**src/rtl/riscv_div_pkg.sv**
```systemverilog
// riscv_div_pkg: shared definitions for the RV64M iterative divider.
//   - DIVControl field positions
//   - FSM state encoding
//   - most-negative constants used by the overflow check
//   - sext32: sign-extend a 32-bit value to the datapath width
package riscv_div_pkg;

  localparam int DIV_XLEN     = 64;
  localparam int DIV_WORD_BIT = 2;
  localparam int DIV_REM_BIT  = 1;
  localparam int DIV_UNS_BIT  = 0;

  localparam logic [DIV_XLEN-1:0] XLEN_MIN = {1'b1, {(DIV_XLEN-1){1'b0}}};
  localparam logic [31:0]         W_MIN    = 32'h8000_0000;

  typedef enum logic [1:0] {
    IDLE = 2'd0,
    CALC = 2'd1,
    DONE = 2'd2
  } div_state_t;

  function automatic logic [DIV_XLEN-1:0] sext32(input logic [31:0] v);
    return {{(DIV_XLEN-32){v[31]}}, v};
  endfunction

endpackage

```
**src/rtl/riscv_divider_if.sv**
```systemverilog
// riscv_divider_if: execute-stage <-> divider request/response bundle.
//   master (pipeline): start, flush, rs1, rs2, DIVControl -> ; <- busy, done, result
//   slave  (divider) : mirror image
interface riscv_divider_if #(parameter int XLEN = 64);
  logic            start;
  logic            flush;
  logic [XLEN-1:0] rs1;
  logic [XLEN-1:0] rs2;
  logic [2:0]      DIVControl;
  logic            busy;
  logic            done;
  logic [XLEN-1:0] result;

  modport master (output start, flush, rs1, rs2, DIVControl,
                  input  busy, done, result);
  modport slave  (input  start, flush, rs1, rs2, DIVControl,
                  output busy, done, result);
endinterface

```
**src/rtl/riscv_div_step.sv**
```systemverilog
// riscv_div_step: one combinational radix-2 non-restoring iteration.
//   rem_in  [W:0]   signed partial remainder
//   quo_in  [W-1:0] dividend bits still to shift in / quotient bits so far
//   divisor [W-1:0] divisor magnitude
//   rem_out, quo_out: state after one shift + add/subtract
module riscv_div_step #(parameter int W = 64) (
  input  logic [W:0]   rem_in,
  input  logic [W-1:0] quo_in,
  input  logic [W-1:0] divisor,
  output logic [W:0]   rem_out,
  output logic [W-1:0] quo_out
);
  logic [W:0] w_shift;

  always_comb begin
    w_shift = {rem_in[W-1:0], quo_in[W-1]};
    // Negative partial remainder: add instead of restoring. The result always
    // fits W+1 bits, so wrap-around of the shifted value is harmless.
    rem_out = rem_in[W] ? (w_shift + {1'b0, divisor}) : (w_shift - {1'b0, divisor});
    // Quotient bit equals what a restoring divider would produce.
    quo_out = {quo_in[W-2:0], ~rem_out[W]};
  end
endmodule

```
**src/rtl/riscv_divider.sv**
```systemverilog
// riscv_divider: iterative RV64M divide unit (DIV/DIVU/REM/REMU + W forms).
//   clk, rst  : clock, synchronous active-high reset
//   bus       : riscv_divider_if.slave (start/flush/rs1/rs2/DIVControl in,
//               busy/done/result out)
// One quotient bit per cycle; divide-by-zero and signed overflow finish
// straight from IDLE. Operands are reduced to magnitudes up front and signs
// are reapplied when the result is registered on entry to DONE, so done and
// result line up in the same cycle.
module riscv_divider
  import riscv_div_pkg::*;
#(
  parameter int XLEN = DIV_XLEN
) (
  input  logic           clk,
  input  logic           rst,
  riscv_divider_if.slave bus
);
  div_state_t      r_state, w_next;
  logic            r_word, r_rem_sel, r_q_neg, r_r_neg;
  logic [6:0]      r_count;
  logic [XLEN:0]   r_rem;
  logic [XLEN-1:0] r_quo, r_divisor, r_result;

  // launch-side decode
  logic            w_word, w_uns, w_a_neg, w_b_neg, w_div0, w_ovf, w_special;
  logic [XLEN-1:0] w_a, w_b, w_a_abs, w_b_abs, w_spec_sel, w_spec_res;
  // finish-side
  logic [XLEN:0]   w_rem;
  logic [XLEN-1:0] w_quo, w_rem_fix, w_q_mag, w_q, w_r, w_sel, w_fin_res;

  riscv_div_step #(.W(XLEN)) u_step (
    .rem_in (r_rem),
    .quo_in (r_quo),
    .divisor(r_divisor),
    .rem_out(w_rem),
    .quo_out(w_quo)
  );

  always_comb begin
    w_word  = bus.DIVControl[DIV_WORD_BIT];
    w_uns   = bus.DIVControl[DIV_UNS_BIT];
    w_a     = w_word ? (w_uns ? {32'b0, bus.rs1[31:0]} : sext32(bus.rs1[31:0])) : bus.rs1;
    w_b     = w_word ? (w_uns ? {32'b0, bus.rs2[31:0]} : sext32(bus.rs2[31:0])) : bus.rs2;
    w_a_neg = ~w_uns & w_a[XLEN-1];
    w_b_neg = ~w_uns & w_b[XLEN-1];
    w_a_abs = w_a_neg ? -w_a : w_a;
    w_b_abs = w_b_neg ? -w_b : w_b;
    w_div0  = (w_b == '0);
    w_ovf   = ~w_uns & (&w_b) & (w_a == (w_word ? sext32(W_MIN) : XLEN_MIN));
    w_special = w_div0 | w_ovf;
    if (bus.DIVControl[DIV_REM_BIT]) w_spec_sel = w_div0 ? w_a : '0;
    else                             w_spec_sel = w_div0 ? '1  : w_a;
    w_spec_res = w_word ? sext32(w_spec_sel[31:0]) : w_spec_sel;

    // Last iteration's step output feeds the result register directly.
    w_rem_fix = w_rem[XLEN-1:0] + (w_rem[XLEN] ? r_divisor : '0);
    w_q_mag   = r_word ? {32'b0, w_quo[31:0]} : w_quo;
    w_q       = r_q_neg ? -w_q_mag : w_q_mag;
    w_r       = r_r_neg ? -w_rem_fix : w_rem_fix;
    w_sel     = r_rem_sel ? w_r : w_q;
    w_fin_res = r_word ? sext32(w_sel[31:0]) : w_sel;
  end

  always_comb begin
    w_next = r_state;
    case (r_state)
      IDLE:    if (bus.start) w_next = w_special ? DONE : CALC;
      CALC:    if (r_count == 7'd1) w_next = DONE;
      DONE:    w_next = IDLE;
      default: w_next = IDLE;
    endcase
    if (bus.flush) w_next = IDLE;
  end

  always_ff @(posedge clk) begin
    if (rst) r_state <= IDLE;
    else     r_state <= w_next;
  end

  always_ff @(posedge clk) begin
    if (rst) begin
      r_word    <= 1'b0;
      r_rem_sel <= 1'b0;
      r_q_neg   <= 1'b0;
      r_r_neg   <= 1'b0;
      r_count   <= '0;
      r_rem     <= '0;
      r_quo     <= '0;
      r_divisor <= '0;
      r_result  <= '0;
    end else if (!bus.flush) begin
      case (r_state)
        IDLE: if (bus.start) begin
          r_word    <= w_word;
          r_rem_sel <= bus.DIVControl[DIV_REM_BIT];
          r_q_neg   <= w_a_neg ^ w_b_neg;
          r_r_neg   <= w_a_neg;
          r_count   <= w_word ? 7'd32 : 7'd64;
          r_rem     <= '0;
          // Word dividends sit in the top half so 32 shifts drain them.
          r_quo     <= w_word ? {w_a_abs[31:0], 32'b0} : w_a_abs;
          r_divisor <= w_b_abs;
          if (w_special) r_result <= w_spec_res;
        end
        CALC: begin
          r_rem   <= w_rem;
          r_quo   <= w_quo;
          r_count <= r_count - 7'd1;
          if (r_count == 7'd1) r_result <= w_fin_res;
        end
        default: ;
      endcase
    end
  end

  assign bus.busy   = (r_state != IDLE);
  assign bus.done   = (r_state == DONE);
  assign bus.result = r_result;

endmodule

```
**src/flat_wrapper.sv**
```systemverilog
// flat-port wrapper written by rule: the top's interface ports become plain ports
module riscv_divider_flat import riscv_div_pkg::*;
#(
  parameter int XLEN = DIV_XLEN
)
  (clk, rst, bus_start, bus_flush, bus_rs1, bus_rs2, bus_DIVControl, bus_busy, bus_done, bus_result);
  riscv_divider_if #(.XLEN(XLEN)) bus_i ();
  input  logic clk;
  input  logic rst;
  input wire logic [$bits(bus_i.start)-1:0] bus_start;
  input wire logic [$bits(bus_i.flush)-1:0] bus_flush;
  input wire logic [$bits(bus_i.rs1)-1:0] bus_rs1;
  input wire logic [$bits(bus_i.rs2)-1:0] bus_rs2;
  input wire logic [$bits(bus_i.DIVControl)-1:0] bus_DIVControl;
  output wire logic [$bits(bus_i.busy)-1:0] bus_busy;
  output wire logic [$bits(bus_i.done)-1:0] bus_done;
  output wire logic [$bits(bus_i.result)-1:0] bus_result;
  assign bus_i.start = bus_start;
  assign bus_i.flush = bus_flush;
  assign bus_i.rs1 = bus_rs1;
  assign bus_i.rs2 = bus_rs2;
  assign bus_i.DIVControl = bus_DIVControl;
  assign bus_busy = bus_i.busy;
  assign bus_done = bus_i.done;
  assign bus_result = bus_i.result;
  riscv_divider #(.XLEN(XLEN)) u_core (.clk(clk), .rst(rst), .bus(bus_i));
endmodule
```
**config.mk**
```make
export PLATFORM = ihp-sg13g2
export DESIGN_NAME = riscv_divider_flat
export DESIGN_NICKNAME = d
export VERILOG_FILES = /design/src/rtl/riscv_div_pkg.sv /design/src/rtl/riscv_divider_if.sv /design/src/rtl/riscv_div_step.sv /design/src/rtl/riscv_divider.sv /design/src/flat_wrapper.sv
export SDC_FILE = /design/constraint.sdc
export NUM_CORES = 2
export LEC_CHECK = 0
export BUFFER_PORTS_ARGS = -buffer_cell sg13g2_buf_2
export CAP_MARGIN = 20
export CORE_MARGIN = 20
export CORE_UTILIZATION = 50
export CTS_CLUSTER_SIZE = 4
export DETAILED_ROUTE_END_ITERATION = 7
export PLACE_DENSITY = 0.69
export SLEW_MARGIN = 0
export SYNTH_ARGS = -nofsm -noshare
export SYNTH_HDL_FRONTEND = slang
export SYNTH_SLANG_ARGS = --single-unit
export TNS_END_PERCENT = 30
```
**constraint.sdc**
```tcl
create_clock -name clk -period 5.2 [get_ports clk]
set_clock_uncertainty 0.2 [all_clocks]
set_input_delay 0.78 -clock clk [delete_from_list [all_inputs] [get_ports clk]]
set_output_delay 0.78 -clock clk [all_outputs]
set_load 0.005 [all_outputs]
```
# ---- After elaboration in Yosys (flattened, before gate mapping)
# Index checks and enable logic that the tools add are counted.
# W data, S select, Z words.
dict set report word_totals {
  inputBits 135
  regBits 270
  wordCells 78
}
dict set report classes {
  add_sub_neg 8
  n_mux 34
  reduce_logical 10
  bitwise_logic 9
  n_eq_ne 7
}
# cell n
set ops {}
lappend ops {{$mux W64} 21}
lappend ops {{$neg A64 Y64} 4}
lappend ops {{$pmux W64 S2} 2}
lappend ops {{$mux W65} 2}
lappend ops {{$pmux W65 S2} 1}
lappend ops {{$add A65 B64 Y65} 1}
lappend ops {{$sub A65 B64 Y65} 1}
lappend ops {{$add A64 B64 Y64} 1}
lappend ops {{$eq A64 B64 Y1} 1}
lappend ops {{$logic_not A64 Y1} 1}
lappend ops {{$reduce_and A64 Y1} 1}
lappend ops {{$mux W63} 1}
lappend ops {{$mux W7} 2}
lappend ops {{$pmux W7 S2} 1}
lappend ops {{$eq A7 B1 Y1 const B} 1}
lappend ops {{$sub A7 B1 Y7 const B} 1}
lappend ops {{$mux W2} 3}
lappend ops {{$reduce_and A3 Y1} 2}
lappend ops {{$reduce_and A5 Y1} 1}
lappend ops {{$and A1 B1 Y1} 4}
lappend ops {{$ne A2 B1 Y1 const B} 2}
lappend ops {{$pmux W2 S2} 1}
lappend ops {{$reduce_bool A2 Y1} 2}
lappend ops {{$not A1 Y1} 3}
lappend ops {{8 further kinds} 8}

# ---- Logic depth before layout (Yosys ltp)
dict set report logic_depth {
  depth_word 10
  ltp_mapped 47
  ltp_nobuf 30
}

# ---- Hierarchy
# A second synthesis with hierarchy kept.
dict set report unflattened {
  cells_unflattened 6078
  hier_area_um2 69720.2
}
# mod area_each_um2 instances seq_area_each_um2 cells_each
set modules_own_cells {}
lappend modules_own_cells {riscv_divider 54235.6 1 13227.0 4505}
lappend modules_own_cells {riscv_div_step 15484.5 1 0.0 1573}

# ---- Worst setup path after synthesis
# OpenSTA, ideal clock, no wires.
dict set report synth_timing {
  path_kind {input-to-reg}
  from {input port bus_rs2[0]}
  to {register u_core.r_result[56], in the netlist u_core.bus.result[56]}
  arrival_time_ns 5.259
  required_ns 4.870
  slack_ns -0.389
  setup_time_ns 0.130
  n_path_buf 11
  cell_stages 40
  cell_sequence {buf_4 or4_1 buf_1 nor4_1 and4_1 buf_2 nand4_1 nor4_1 nand2b_1 nand2b_1 nand3b_1 buf_1 nor3_1 nand2b_1 nor3_1 nand2b_1 nor3_1 nand2b_1 [4 not listed] buf_4 nor3_1 and3_1 buf_2 nor2b_1 nand3_1 buf_2 nor4_2 nor2b_1 buf_4 a21oi_1 a21oi_1 a21o_1 buf_4 and2_1 buf_2 a221oi_1 nor3_1}
}
dict set report synth_between {
  elab_chain_len 9
}
# element line
set synth_lines {}
lappend synth_lines {{start: declaration} flat_wrapper.sv:13} ;# input wire logic [$bits(bus_i.rs2)-1:0] bus_rs2;
lappend synth_lines {{$mux W64} riscv_divider.sv:43} ;# w_b = w_word ? (w_uns ? {32'b0, bus.rs2[31:0]} : sext32(bus.rs2[31:0])) : bus.rs2;
lappend synth_lines {{$mux W64 *} riscv_divider.sv:43}
lappend synth_lines {{$logic_not A64 Y1} riscv_divider.sv:48} ;# w_div0 = (w_b == '0);
lappend synth_lines {{$mux W64, on equally long branches} {riscv_divider.sv:52, riscv_divider.sv:51}}
lappend synth_lines {{$mux W64} riscv_divider.sv:51} ;# if (bus.DIVControl[DIV_REM_BIT]) w_spec_sel = w_div0 ? w_a : '0;
lappend synth_lines {{$mux W64} riscv_divider.sv:53} ;# w_spec_res = w_word ? sext32(w_spec_sel[31:0]) : w_spec_sel;
lappend synth_lines {{$mux W64} riscv_divider.sv:103} ;# if (w_special) r_result <= w_spec_res;
lappend synth_lines {{$mux W64} riscv_divider.sv:93} ;# IDLE: if (bus.start) begin
lappend synth_lines {{$pmux W64 S2} riscv_divider.sv:92} ;# case (r_state)
lappend synth_lines {{end signal: assignment} riscv_divider.sv:103}
lappend synth_lines {{end signal: assignment} riscv_divider.sv:109} ;# if (r_count == 7'd1) r_result <= w_fin_res;
lappend synth_lines {{end: declaration} riscv_divider.sv:22} ;# logic [XLEN-1:0] r_quo, r_divisor, r_result;
# Every way passes the cells marked *; elsewhere a longest branch is shown, timed or not. The select of a mux whose other input is x is not followed.
# A chain may end at the register's enable or synchronous reset.

# ---- Worst setup path in the final report
dict set report layout_timing {
  from {register u_core.r_divisor[9]}
  to {register u_core.r_result[9], in the netlist u_core.bus.result[9]}
}
dict set report layout_between {
  elab_chain_len 10
}
# element line
set layout_lines {}
lappend layout_lines {{start: declaration} riscv_divider.sv:22}
lappend layout_lines {{start signal: assignment} riscv_divider.sv:102} ;# r_divisor <= w_b_abs;
lappend layout_lines {{$sub A65 B64 Y65 / $add A65 B64 Y65 (equally long branches)} riscv_div_step.sv:19} ;# rem_out = rem_in[W] ? (w_shift + {1'b0, divisor}) : (w_shift - {1'b0, divisor});
lappend layout_lines {{$mux W65} riscv_div_step.sv:19}
lappend layout_lines {{$mux W64 / $not A1 Y1 (equally long branches)} {riscv_divider.sv:56, riscv_div_step.sv:21}}
lappend layout_lines {{$add A64 B64 Y64 / $mux W64 (equally long branches)} {riscv_divider.sv:56, riscv_divider.sv:57}}
lappend layout_lines {{$neg A64 Y64, on equally long branches} {riscv_divider.sv:59, riscv_divider.sv:58}}
lappend layout_lines {{$mux W64, on equally long branches} {riscv_divider.sv:59, riscv_divider.sv:58}}
lappend layout_lines {{$mux W64 *} riscv_divider.sv:60} ;# w_sel = r_rem_sel ? w_r : w_q;
lappend layout_lines {{$mux W64 *} riscv_divider.sv:61} ;# w_fin_res = r_word ? sext32(w_sel[31:0]) : w_sel;
lappend layout_lines {{$mux W64 *} riscv_divider.sv:109}
lappend layout_lines {{$pmux W64 S2 *} riscv_divider.sv:92}
# Marks and branches as above.

==> results.ini <==
[pwr]
ir_drop_mv = 5.48
pwr-share-clk_pct = 25.4
internal_power_uw = 9010
cellPowerDensity_mw_per_mm2 = 159
leakagePower_uw = 3.76
p_seq_share_pct = 20.3
power_switching_uw = 5760
p_sw_share_pct = 39.0
comb_power_share_pct = 54.3
p_total_uw = 14800

[yosys]
synth_warnings = 1
ys_ff_latch = 270
netlist_area_mm2 = 0.0739
ys_seq_area_share_pct = 17.9
synth_cell_types = 38
avgSynthCellArea_um2 = 11.0
synth_cells = 6685

[floorplanning]
dieWidth_um = 424
initial_core_util_pct = 50.9
pin_count = 201
dieArea_mm2 = 0.180
coreArea_mm2 = 0.145
rows = 100
taps = 0
chipHeight_um = 424

[route]
wl_metal4_um = 25700
wl_metal3_um = 109000
vias = 55200
drt-vias-per-instance = 6.48
ant_nets = 0
wl_per_cell_um = 28.0
drt_first_iter_violations = 4817
drt-total-wl_um = 238000
first_pass_iters = 6
wl_metal2_um = 101000
drc = 0

[critical_path]
cp_data_required_time_ps = 5220
slowest_stage = or4_1
critPathMaxFanout = 8
startpoint_type = flip-flop
reg2reg_slack_ps = -1010
slowest_delay_ps = 280
worstPathArrival_ps = 6230
crit_type = reg -> reg
end_kind = flip-flop
reg2reg_from = u_core.r_divisor[9]$_SDFFE_PP0P_
timing.rr.end = u_core.bus.result[9]$_SDFFE_PP0P_
cp_common_cell = buf_1
rr_worst_depth = 56

[cells_and_area]
drive_gt1_share_pct = 9.33
multi_input_area_mm2 = 0.0518
seqCellArea_mm2 = 0.0132
fin_nets = 8643
diodes = 0
final_area_mm2 = 0.0928
syn_to_final_growth_pct = 25.6
fillCellCount = 8060
utilization_pct = 63.9
fin_cells = 8519

[placed_design]
dp_hpwl_um = 193000
place_inst = 8216
placed_cell_area_mm2 = 0.0859
globalplace.congestion = 0.605
portBuffers = 200

[cts]
cts_tree = built
clockRootBuffer = buf_16
clk_pin_slew_ps = 20
cts_made_buffers = 85
clk_path_buf_depth = 3
htreeDepth = 4
cts.sinks = 270
clkLatencyLatePin_ps = 350

[min_path]
hp-class = reg -> reg
worst_hold_path.endpoint = u_core.bus.result[14]$_SDFFE_PP0P_
holdPathStages = 2
worstHoldStart = u_core.bus.result[14]$_SDFFE_PP0P_

[run_status]
violations = fanout limit, setup timing
status = finished, violations left

[sta]
drv_fanout = 1
fin_crit_ps = 6210
setup_viol = 69
hold_viol = 0
max_freq_mhz = 161
max_slew_margin_pct = 61.9
worstMarginPinSlew_ps = 955
period_share_pct = 119
rsz0062_at_grt = true
setup_ws_ps = -1010
setup_tns_ps = -34910
slew_viol_final = 0

[global_routing]
grtUsageTotal_pct = 16.3
grt_max_degree = 17
grt-ovfl-total = 0
grt_pass1_vias = 50800
antenna_found_initial = 0
grt_pass1_wl_um = 349000

[run]
maxCapViolCount = 0

==> layout make-up <==
class | count | share of cell area, %
flip-flops and latches | 270 | 14.3
multi-input cells | 5192 | 55.8
clock buffers | 97 | 4.74
inverters | 218 | 1.28
repair buffers | 2471 | 21.8
tie cells | 270 | 2.11
clock inverters | 1 | 0.00782
==> per-stage QoR <==
stage / hold slack, ps / setup WS [ps]
2_1_floorplan: 72.1 / -173
3_3_place_gp: 79.2 / -759
3_5_place_dp: 85.8 / -975
4_1_cts: 91.3 / -653
5_1_grt: 106 / -1360
6_report: 89.7 / -1010
==> registers in the layout (all words and copies together), names as in the netlist <==
name and cells:
u_core.r_rem 65, u_core.bus.result 64, u_core.r_divisor 64, u_core.r_quo 64
u_core.r_count 7, u_core.r_state 2, u_core.r_q_neg 1, u_core.r_r_neg 1
u_core.r_rem_sel 1, u_core.r_word 1
==> power by group through the flow <==
stage / Clock [uW] / Combinational [uW] / Sequential [uW]
after floorplan: 0 / 4560 / 2960
after global routing: 3860 / 8630 / 3000
after detailed placement: 0 / 7170 / 3010
final: 3760 / 8030 / 2990
after CTS: 3740 / 7460 / 2990
after global placement: 0 / 7050 / 3010
==> Yosys cell counts (all sizes together) <==
cell type | n | area (um^2)
a22oi | 219 | 2380
nand3b | 31 | 394
nand3 | 189 | 1710
nor4 | 154 | 1890
tiehi | 1 | 7.26
xnor2 | 390 | 5660
or2 | 91 | 827
buf | 1004 | 8370
and3 | 54 | 686
or3 | 48 | 610
a21oi | 674 | 6130
or4 | 42 | 610
mux2 | 43 | 780
and4 | 29 | 421
nand4 | 130 | 1420
nand2b | 142 | 1290
and2 | 139 | 1260
nand2 | 532 | 3870
nor3 | 293 | 2700
nor2b | 103 | 934
a221oi | 144 | 2090
a21o | 123 | 1560
dfrbpq | 270 | 13200
nor2 | 907 | 6610
inv | 218 | 1190
o21ai | 582 | 5280
xor2 | 133 | 1930
==> kinds of logic (layout without fill, tap and decap cells) <==
group	after synthesis	after routing	share of synthesized area, %
buffers and inverters	1222	2787	12.9
AOI/OAI and AO/OA	1742	1742	23.6
DFF	270	270	17.9
xor gates and xnor gates	523	523	10.3
muxes	43	43	1.06
other	1	270	0.00983
and+or+nand+nor	2884	2884	34.2
==> worst max-delay path: cells and delay by family, from the launching register on <==
family	cells	cell delay (ps)
buffers and inverters	36	3040
AND/OR/NAND/NOR	12	1660
AO/OA/AOI/OAI	5	520
XOR/XNOR	3	430
flip-flops	1	190
==> routing by layer <==
metal   track usage (%)  up-vias  part of all wire (%)
Metal5            0.388        -                  0.86
Metal4             1.92      106                    11
Metal3             27.5     3453                    46
Metal2             36.4    25300                    42
Metal1                -    26300                     -
==> timing repair <==
item | CTS | global route
pin swaps | 82 | 82
setup endpoints to repair | 63 | 85
setup buffers | 76 | 163
endpoints found under the hold margin | 0 | 0
hold buffers | 0 | 0
gates resized for setup | 76 | 106
==> layout by cell type, fill, tap and decap left out, types with 7 or more instances in the layout <==
master,netlist,final
a21oi_2,3,66
xor2_1,133,133
nand4_1,130,130
nor2_2,8,22
buf_16,1,102
nor4_2,20,32
or3_1,48,48
nand2_2,2,7
nor2b_1,103,99
nor3_1,287,265
mux2_1,43,39
and4_1,29,29
and2_1,139,136
a21oi_1,671,608
nor2_1,899,885
a221oi_1,144,144
a21o_1,123,123
nor3_2,6,28
nand3_1,189,189
o21ai_1,582,582
or4_1,42,42
xnor2_1,390,390
inv_1,217,216
nor4_1,134,122
buf_2,129,405
nand3b_1,31,31
nand2b_1,142,141
tiehi,1,270
or2_1,90,90
dfrbpq_1,270,266
buf_1,783,1949
and3_1,54,53
nand2_1,530,525
a22oi_1,219,219
buf_8,17,57
buf_4,74,55
==> worst max-delay path by stage <==
stage                     slack (ps)                               from  cells past startpoint                                  to
after floorplan                 -170  u_core.r_divisor[34]$_SDFFE_PP0P_                     41  u_core.bus.result[58]$_SDFFE_PP0P_
after global placement          -760   u_core.r_divisor[8]$_SDFFE_PP0P_                     39  u_core.bus.result[58]$_SDFFE_PP0P_
after detailed placement        -980   u_core.r_divisor[9]$_SDFFE_PP0P_                     39  u_core.bus.result[58]$_SDFFE_PP0P_
after CTS                       -650   u_core.r_divisor[8]$_SDFFE_PP0P_                     38  u_core.bus.result[62]$_SDFFE_PP0P_
after global routing           -1360   u_core.r_divisor[9]$_SDFFE_PP0P_                     51  u_core.bus.result[15]$_SDFFE_PP0P_
final                          -1010   u_core.r_divisor[9]$_SDFFE_PP0P_                     56   u_core.bus.result[9]$_SDFFE_PP0P_
Power figures use the tool's default switching activity.
